===== src/rtl/ff_pkg.sv =====
// Shared definitions for the flip-flop conditioning library: the debounce
// FSM state encoding and the counter-width helper.
package ff_pkg;

    typedef enum logic {
        ST_STABLE  = 1'b0,
        ST_PENDING = 1'b1
    } deb_state_t;

    // Width of a counter that must represent 0..n (at least one bit).
    function automatic int cnt_width(input int n);
        if (n < 1) begin
            return 1;
        end else begin
            return $clog2(n + 1);
        end
    endfunction

endpackage


===== src/rtl/ff_sync_chain.sv =====
// Multi-stage synchroniser: shifts d through STAGES registers; q is the
// last stage. All stages load INIT on a synchronous reset.
module ff_sync_chain #(
    parameter int   STAGES = 2,
    parameter logic INIT   = 1'b0
) (
    input  logic clk,
    input  logic rst,
    input  logic d,
    output logic q
);

    logic [STAGES-1:0] stage_r;

    generate
        if (STAGES == 1) begin : g_single
            // Single register stage, synchronous reset to INIT.
            always_ff @(posedge clk) begin
                if (rst) begin
                    stage_r <= INIT;
                end else begin
                    stage_r <= d;
                end
            end
        end else begin : g_multi
            // Shift register, newest sample enters at bit 0.
            always_ff @(posedge clk) begin
                if (rst) begin
                    stage_r <= {STAGES{INIT}};
                end else begin
                    stage_r <= {stage_r[STAGES-2:0], d};
                end
            end
        end
    endgenerate

    assign q = stage_r[STAGES-1];

endmodule


===== src/rtl/ff_debounce_edge.sv =====
// Debounce and edge detector: synchronises D, accepts a level change only
// after it has held for DEBOUNCE_CYCLES consecutive clocks, and emits
// one-cycle rise/fall pulses on each accepted change.
module ff_debounce_edge
    import ff_pkg::*;
#(
    parameter int   SYNC_STAGES     = 2,
    parameter int   DEBOUNCE_CYCLES = 4,
    parameter logic INIT            = 1'b0
) (
    input  logic clk,
    input  logic rst,
    input  logic D,
    output logic Q,
    output logic rise,
    output logic fall,
    output logic busy
);

    localparam int            CW       = cnt_width(DEBOUNCE_CYCLES);
    localparam logic [CW-1:0] CNT_ONE  = CW'(1);
    localparam logic [CW-1:0] CNT_LAST = CW'(DEBOUNCE_CYCLES - 1);
    localparam logic [CW-1:0] CNT_ZERO = {CW{1'b0}};

    logic          sync_s;
    deb_state_t    state_r;
    logic [CW-1:0] cnt_r;
    logic          q_r;
    logic          rise_r;
    logic          fall_r;
    logic          busy_r;

    ff_sync_chain #(
        .STAGES (SYNC_STAGES),
        .INIT   (INIT)
    ) u_sync (
        .clk (clk),
        .rst (rst),
        .d   (D),
        .q   (sync_s)
    );

    // Debounce FSM, qualification counter and registered level/pulse outputs.
    always_ff @(posedge clk) begin
        if (rst) begin
            state_r <= ST_STABLE;
            cnt_r   <= CNT_ZERO;
            q_r     <= INIT;
            rise_r  <= 1'b0;
            fall_r  <= 1'b0;
            busy_r  <= 1'b0;
        end else begin
            // Pulses last exactly one cycle unless a toggle below re-arms one.
            rise_r <= 1'b0;
            fall_r <= 1'b0;
            case (state_r)
                ST_STABLE: begin
                    if (sync_s != q_r) begin
                        if (DEBOUNCE_CYCLES == 1) begin
                            // No qualification window: accept immediately.
                            q_r     <= ~q_r;
                            rise_r  <= ~q_r;
                            fall_r  <= q_r;
                            cnt_r   <= CNT_ZERO;
                            busy_r  <= 1'b0;
                        end else begin
                            state_r <= ST_PENDING;
                            cnt_r   <= CNT_ONE;
                            busy_r  <= 1'b1;
                        end
                    end else begin
                        cnt_r  <= CNT_ZERO;
                        busy_r <= 1'b0;
                    end
                end
                ST_PENDING: begin
                    if (sync_s == q_r) begin
                        // Bounce back to the current level: drop the candidate.
                        state_r <= ST_STABLE;
                        cnt_r   <= CNT_ZERO;
                        busy_r  <= 1'b0;
                    end else if (cnt_r == CNT_LAST) begin
                        // Held long enough: accept the new level.
                        q_r     <= ~q_r;
                        rise_r  <= ~q_r;
                        fall_r  <= q_r;
                        state_r <= ST_STABLE;
                        cnt_r   <= CNT_ZERO;
                        busy_r  <= 1'b0;
                    end else begin
                        cnt_r  <= cnt_r + CNT_ONE;
                        busy_r <= 1'b1;
                    end
                end
                default: begin
                    state_r <= ST_STABLE;
                    cnt_r   <= CNT_ZERO;
                    busy_r  <= 1'b0;
                end
            endcase
        end
    end

    assign Q    = q_r;
    assign rise = rise_r;
    assign fall = fall_r;
    assign busy = busy_r;

endmodule

===== config.mk =====
export PLATFORM = asap7
export DESIGN_NAME = ff_debounce_edge
export DESIGN_NICKNAME = d
export VERILOG_FILES = /design/src/rtl/ff_pkg.sv /design/src/rtl/ff_sync_chain.sv /design/src/rtl/ff_debounce_edge.sv
export SDC_FILE = /design/constraint.sdc
export NUM_CORES = 1
export LEC_CHECK = 0
export ABC_AREA = 1
export BUFFER_PORTS_ARGS = -buffer_cell BUFx2_ASAP7_75t_R
export CAP_MARGIN = 10
export CORE_MARGIN = 1
export CORE_UTILIZATION = 30
export CORNER = TC
export DETAILED_ROUTE_END_ITERATION = 6
export PLACE_DENSITY = 0.61
export SETUP_SLACK_MARGIN = 5.0
export SYNTH_ARGS = -nofsm -noshare
export SYNTH_HDL_FRONTEND = slang
export SYNTH_SLANG_ARGS = --single-unit

===== constraint.sdc =====
# times in ps, capacitances in fF
create_clock -name clk -period 200 [get_ports clk]
set_input_delay 20 -clock clk [delete_from_list [all_inputs] [get_ports clk]]
set_output_delay 20 -clock clk [all_outputs]
set_load 3 [all_outputs]

==> metrics.yaml, run 1 <==
outcome:
  status: "finished clean"
route:
  wl_per_cell_um: 0.833
  wl_m2_um: 26
  routed-wl-m3_um: 24
  drt_iter0_drc: 0
  vias: 292
  m4_wirelength_um: 9
  ant_nets: 0
  viasPerCell: 3.74
  drc: 0
  drtPass1Iterations: 1
  finalWirelength_um: 65
clock_tree:
  clk_latency_ps: 39
  h-tree-depth: 1
  cts_buffers: 3
  cts_buffer_depth: 2
  clk_pin_slew_ps: 18
  cts_num_sinks: 9
  ctsRootBufferMaster: "BUFx2"
  cts_tree: "done"
  post-cts-setup-buffer-count: 0
cells_and_area:
  antenna_cells: 0
  final_util_pct: 42.3
  fill_cells: 93
  drive_gt1_share_pct: 43.8
  area_delta_synth_final_pct: 32.5
  nets: 52
die:
  io_pins: 7
  row_count: 15
  start_util_pct: 31.9
  die_h_um: 6.23
  die_area_um2: 38.9
  die_x_um: 6.23
  core_area_um2: 16.8
placed_design:
  dp_slack_ps: 34.2
  place_hpwl_um: 49.4
  portBuffers: 6
  gp_congestion: 0.471
pwr:
  powerDensity_nw_per_um2: 13900
  ir_drop_mv: 2.19
  p_leak_nw: 5.30
worst_setup_path:
  crit_type: "flip-flop to output port"
  cp-startpoint: "Q"
  arrival_ps: 167
  cp.required_ps: 180
  r2r_start: "Q"
  critPathMaxFanout: 5
  cp-start-kind: "flip-flop"
  end_kind: "output port"
sta:
  timing.fmax_ghz: 5.36
  finalCriticalPeriod_ps: 187
  finalSetupViolCount: 0
  tightestPinTransition_ps: 58.0
  slew_headroom_pct: 81.9
  clock_skew_ps: 2.28
  rsz0062_at_grt: "false"
  drv_slew: 0
  finalSetupTns_ps: 0
  hold_viol_final: 0
  final.period_utilization_pct: 93.3
  worst_hold_slack_ps: 8.41
  layout_setup_ws_ps: 13.3
job:
  drv_cap: 0
yosys:
  syn_area_per_cell_um2: 0.149
  ys_types: 11
  yosysSeqAreaShare_pct: 48.8
  syn_nets: 39
  synth_area_um2: 5.38
  synth_cells: 36
  yosys_warnings: 1
  ys_ff_latch: 9
min_path:
  hold_start: "rst"
  hp-class: "input port to flip-flop"
global_route:
  grt_max_degree: 6
  grt_pass1_vias: 284
  grt-ovfl-total: 0
  grt_usage_pct: 2.74
  grt_pass1_wl_um: 112
## metrics by stage
step / total power, W / cell area [um2] / instances
3_3_place_gp: 0.0000620 / 6.69 / 72
5_1_grt: 0.000103 / 7.13 / 78
2_1_floorplan: 0.0000606 / 5.38 / 36
4_1_cts: 0.000100 / 7.13 / 78
3_5_place_dp: 0.0000620 / 6.69 / 72
6_report: 0.0000994 / 7.13 / 78
## state kept, by name, summed over array words and instances, names as in the netlist
name	count
busy	1
cnt_r	3
Q	1
u_sync.stage_r	2
rise	1
fall	1
## worst max-delay path, stage by stage (launching register included)
cell,delay [ps]
DFFHQNx1,75
INVx1,23
BUFx2,30
## cells in the mapped netlist
master	count	share of area [%]
NAND2x2	2	5.4
NOR3x1	4	12
OA21x2	1	1.9
NOR2x1	4	6.5
OAI21x1	2	4.3
AND2x2	4	6.5
NOR2x2	1	2.7
DFFHQNx1	9	49
XNOR2x2	1	3.0
INVx1	7	5.7
XOR2x1	1	3.3
## layout make-up
class / count / area [um2] / area share (%)
multi-input combinational: 20 / 2.45 / 34.4
tap: 30 / 0.875 / 12.3
inverter: 7 / 0.306 / 4.29
sequential: 9 / 2.62 / 36.8
clock buffer: 4 / 0.292 / 4.09
timing repair buffer: 8 / 0.583 / 8.18
## per-layer routing
metal,GRT usage (%),share of wire [%]
M6,0,0
M7,0,0
M2,5.06,40
M4,2.55,14
M5,2.97,6.2
M3,3.54,37
## timing repair
item | CTS | global route
hold buffers | 2 | 0
hold endpoints to repair | 2 | 0
gates resized for setup | 0 | 0
## kinds of logic (layout without fill, tap and decap cells)
group,after synthesis,count (layout),synth area share (%)
buffers and inverters,7,19,5.69
XOR/XNOR,2,2,6.23
AND/OR/NAND/NOR,15,15,33.1
flip-flops,9,9,48.8
AO/OA/AOI/OAI,3,3,6.23
## cells in the final DEF, fill, tap and decap left out
master    synthesis  routed
AND2x2            4       4
BUFx2             0      12
DFFHQNx1          9       9
INVx1             7       7
NAND2x2           2       2
NOR2x1            4       4
NOR2x2            1       1
NOR3x1            4       4
OA21x2            1       1
OAI21x1           2       2
XNOR2x2           1       1
XOR2x1            1       1
## path summary, 6_finish.rpt
kind / cells after the start / to / slack (ps)
setup / recovery: 2 / Q / 13
hold / removal: 3 / u_sync.stage_r[1] / 8
setup reg to reg: 3 / cnt_r[0] / 35
hold reg to reg: 1 / u_sync.stage_r[1] / 49
## power by group
part             total, W  switching (W)  leakage [nW]  internal, W
sequential      0.0000549    0.000000820          1.99    0.0000541
clock           0.0000386      0.0000184         0.273    0.0000202
combinational  0.00000588     0.00000305          3.04   0.00000283
total           0.0000994      0.0000223          5.30    0.0000771
Power figures use the tool's default switching activity.
==> inputs of run 2 (changes only) <==
--- a/config.mk
+++ b/config.mk
@@ -5,7 +5,6 @@
 export SDC_FILE = /design/constraint.sdc
 export NUM_CORES = 1
 export LEC_CHECK = 0
-export ABC_AREA = 1
 export BUFFER_PORTS_ARGS = -buffer_cell BUFx2_ASAP7_75t_R
 export CAP_MARGIN = 10
 export CORE_MARGIN = 1
@@ -13,6 +12,7 @@
 export CORNER = TC
 export DETAILED_ROUTE_END_ITERATION = 6
 export PLACE_DENSITY = 0.61
+export REMOVE_ABC_BUFFERS = 1
 export SETUP_SLACK_MARGIN = 5.0
 export SYNTH_ARGS = -nofsm -noshare
 export SYNTH_HDL_FRONTEND = slang
==> run 2 against run 1 <==
  * Register-to-register slack better by 2 ps
  * Total power is 1.6% lower
  * Fmax grew 7.0%
  * Clock power barely moved
  * Largest power group unchanged
  * Hold slack improved by 1.0 ps
  * Global-route usage rose by 0.33 points
  * Critical endpoint is now busy
  * Non-clock buffer count did not move
  * Clock skew decreased by 0.15 ps
  * Cell count fell by 6.4%
  * Synthesized cell count decreased by 8.3%
==> metrics.yaml, run 2 <==
sta:
  rsz0062_at_grt: "false"
  finalSetupViolCount: 0  # unchanged
  timing.fmax_ghz: 5.73  # +7.0%
  clock_skew_ps: 2.14  # -0.149 ps
  tightestPinTransition_ps: 48.3  # -9.64 ps
  final.period_utilization_pct: 87.3  # -6.1 points
  finalSetupTns_ps: 0  # unchanged
  slew_headroom_pct: 84.9  # +3.0 points
  drv_slew: 0  # unchanged
  layout_setup_ws_ps: 25.5  # +12.2 ps
  finalCriticalPeriod_ps: 175  # -12.2 ps
  hold_viol_final: 0  # unchanged
cells_and_area:
  top_regs: "cnt_r: 3 flops, u_sync.stage_r: 2 flops"
  top_register: "cnt_r"
  largest_reg_flops: 3  # unchanged
  antenna_cells: 0  # unchanged
  drive_gt1_share_pct: 48.9  # +5.1 points
  fill_cells: 82  # -12%
  area_delta_synth_final_pct: 34.9
  nets: 49  # -5.8%
  mostFrequentLayoutCells: "BUFx2 (12), DFFHQNx1 (9), INVx1 (7), AND3x2 (4)"
  layout_commonest_cell: "BUFx2"
placed_design:
  dp_slack_ps: 33.2  # -0.983 ps
  portBuffers: 6  # unchanged
  place_hpwl_um: 54.7  # +11%
  gp_congestion: 0.500  # +6.1%
die:
  die_h_um: 6.02  # -3.5%
  die_area_um2: 36.2  # -6.9%
  start_util_pct: 32.5  # +0.54 points
  row_count: 14  # -1
  die_x_um: 6.02  # -3.5%
  core_area_um2: 14.9  # -12%
  io_pins: 7  # unchanged
global_route:
  grt_usage_pct: 3.08  # +0.33 points
  grt-ovfl-total: 0  # unchanged
  grt_pass1_vias: 313  # +10%
  grt_max_degree: 7  # +1
  grt_pass1_wl_um: 118  # +5.4%
worst_setup_path:
  cp-startpoint: "busy"
  crit_type: "flip-flop to output port"
  end_kind: "output port"
  critPathMaxFanout: 4  # -1
  cp.required_ps: 180  # about the same
  cp-start-kind: "flip-flop"
  arrival_ps: 155  # -12 ps
  r2r_start: "Q"
job:
  drv_cap: 0  # unchanged
yosys:
  yosys-top-cells-count: "DFFHQNx1 (9), INVx1 (7), AND3x2 (4)"
  synth_compound_area_share_pct: 7.83  # +1.6 points
  synth_area_um2: 4.84  # -10%
  ys_dominant_reg_cell: "DFFHQNx1"
  ys_types: 13  # +2
  synth_top_area_share_pct: 54.2  # +5.4 points
  synth_xor_area_share_pct: 6.93  # +0.69 points
  yosys_warnings: 1  # unchanged
  synth_area_leaders: "DFFHQNx1 (54%), AND3x2 (8.4%), INVx1 (6.3%), OA21x2 (4.2%), AND2x2 (3.6%)"
  syn_area_per_cell_um2: 0.147  # -1.8%
  synth_top_cell_by_area: "DFFHQNx1"
  synth_cells: 33  # -8.3%
  ys_async_sr_fraction_pct: 0  # unchanged
  synth_most_common_cell: "DFFHQNx1"
  synthAdderAreaFrac_pct: 0  # unchanged
  ys_ff_latch: 9  # unchanged
  yosysSeqAreaShare_pct: 54.2  # +5.4 points
  synthSimpleGateAreaFrac_pct: 24.7  # -8.4 points
  synth_comb_area_leader: "simple AND/OR/NAND/NOR gates"
clock_tree:
  cts_buffer_depth: 2  # unchanged
  ctsRootBufferMaster: "BUFx2"
  clk_latency_ps: 39  # about the same
  clk_pin_slew_ps: 18  # about the same
  h-tree-depth: 1  # unchanged
  cts.repair.resized: 0  # unchanged
  cts_num_sinks: 9  # unchanged
  cts_buffers: 3  # unchanged
  cts_tree: "done"
route:
  vias: 306  # +4.8%
  m4_wirelength_um: 7  # -22%
  finalWirelength_um: 72  # +11%
  wl_per_cell_um: 0.986  # +18%
  drt_iter0_drc: 0  # unchanged
  drtPass1Iterations: 1  # unchanged
  routed-wl-m3_um: 33  # +38%
  viasPerCell: 4.19  # +12%
  ant_nets: 0  # unchanged
  wl_m2_um: 22  # -15%
  top_layer_used: "M5"
  drc: 0  # unchanged
pwr:
  ir_drop_mv: 1.98  # -9.6%
  design_power_total_w: 0.0000978  # -1.6%
  p_leak_nw: 5.38  # +1.6%
  powerDensity_nw_per_um2: 15000  # +7.4%
min_path:
  hold_start: "rst"
  hp-class: "input port to flip-flop"
outcome:
  status: "finished clean"
==> run 2: worst max-delay path: stages (launching register included) <==
cell and delay [ps]:
DFFHQNx1 64, INVx1 23, BUFx2 28
==> run 2: through the flow <==
stage	cells	util (%)	hold WS (ps)	instance area (um2)
CTS	73	43.8	10.5	6.53
floorplan	33	-	15.5	4.84
global route	73	43.8	9.13	6.53
finish	73	43.8	9.41	6.53
detailed placement	67	40.9	36.5	6.09
global placement	67	40.9	36.6	6.09
==> run 2: layout make-up <==
cell class / instances / area [um2] / share of cell area, %
Sequential cell: 9 / 2.62 / 40.2
Multi-Input combinational cell: 17 / 1.91 / 29.2
Tap cell: 28 / 0.816 / 12.5
Timing Repair Buffer: 8 / 0.583 / 8.93
Inverter: 7 / 0.306 / 4.69
Clock buffer: 4 / 0.292 / 4.46
==> run 2: repair_timing <==
item | in CTS | in global routing
endpoints found under the hold margin | 3 | 0
setup buffers | 0 | 0
hold buffers | 2 | 0
==> run 2: kinds of logic (layout without fill, tap and decap cells) <==
family / Yosys count / count (layout)
and+or+nand+nor: 12 / 12
buffers and inverters: 7 / 19
xor gates and xnor gates: 2 / 2
AOI/OAI and AO/OA: 3 / 3
DFF: 9 / 9
==> run 2: path summary, 6_finish.rpt <==
| kind | to | slack, ps | depth (start not counted) |
|---|---|---|---|
| max | busy | 25 | 2 |
| min reg2reg | u_sync.stage_r[1] | 50 | 1 |
| max reg2reg | cnt_r[1] | 37 | 3 |
| min | u_sync.stage_r[1] | 9 | 3 |
==> run 2: routing by layer <==
metal / vias up / track usage [%]
M1: 128 / -
M2: 153 / 4.46
M3: 18 / 4.94
M4: 7 / 2.29
M5: 0 / 3.97
M6: 0 / 0
M7: - / 0
==> run 2: report_power, final <==
group,switching [W],internal [W]
sequential,0.000000798,0.0000541
clock,0.0000185,0.0000202
combinational,0.00000177,0.00000246
total,0.0000210,0.0000767
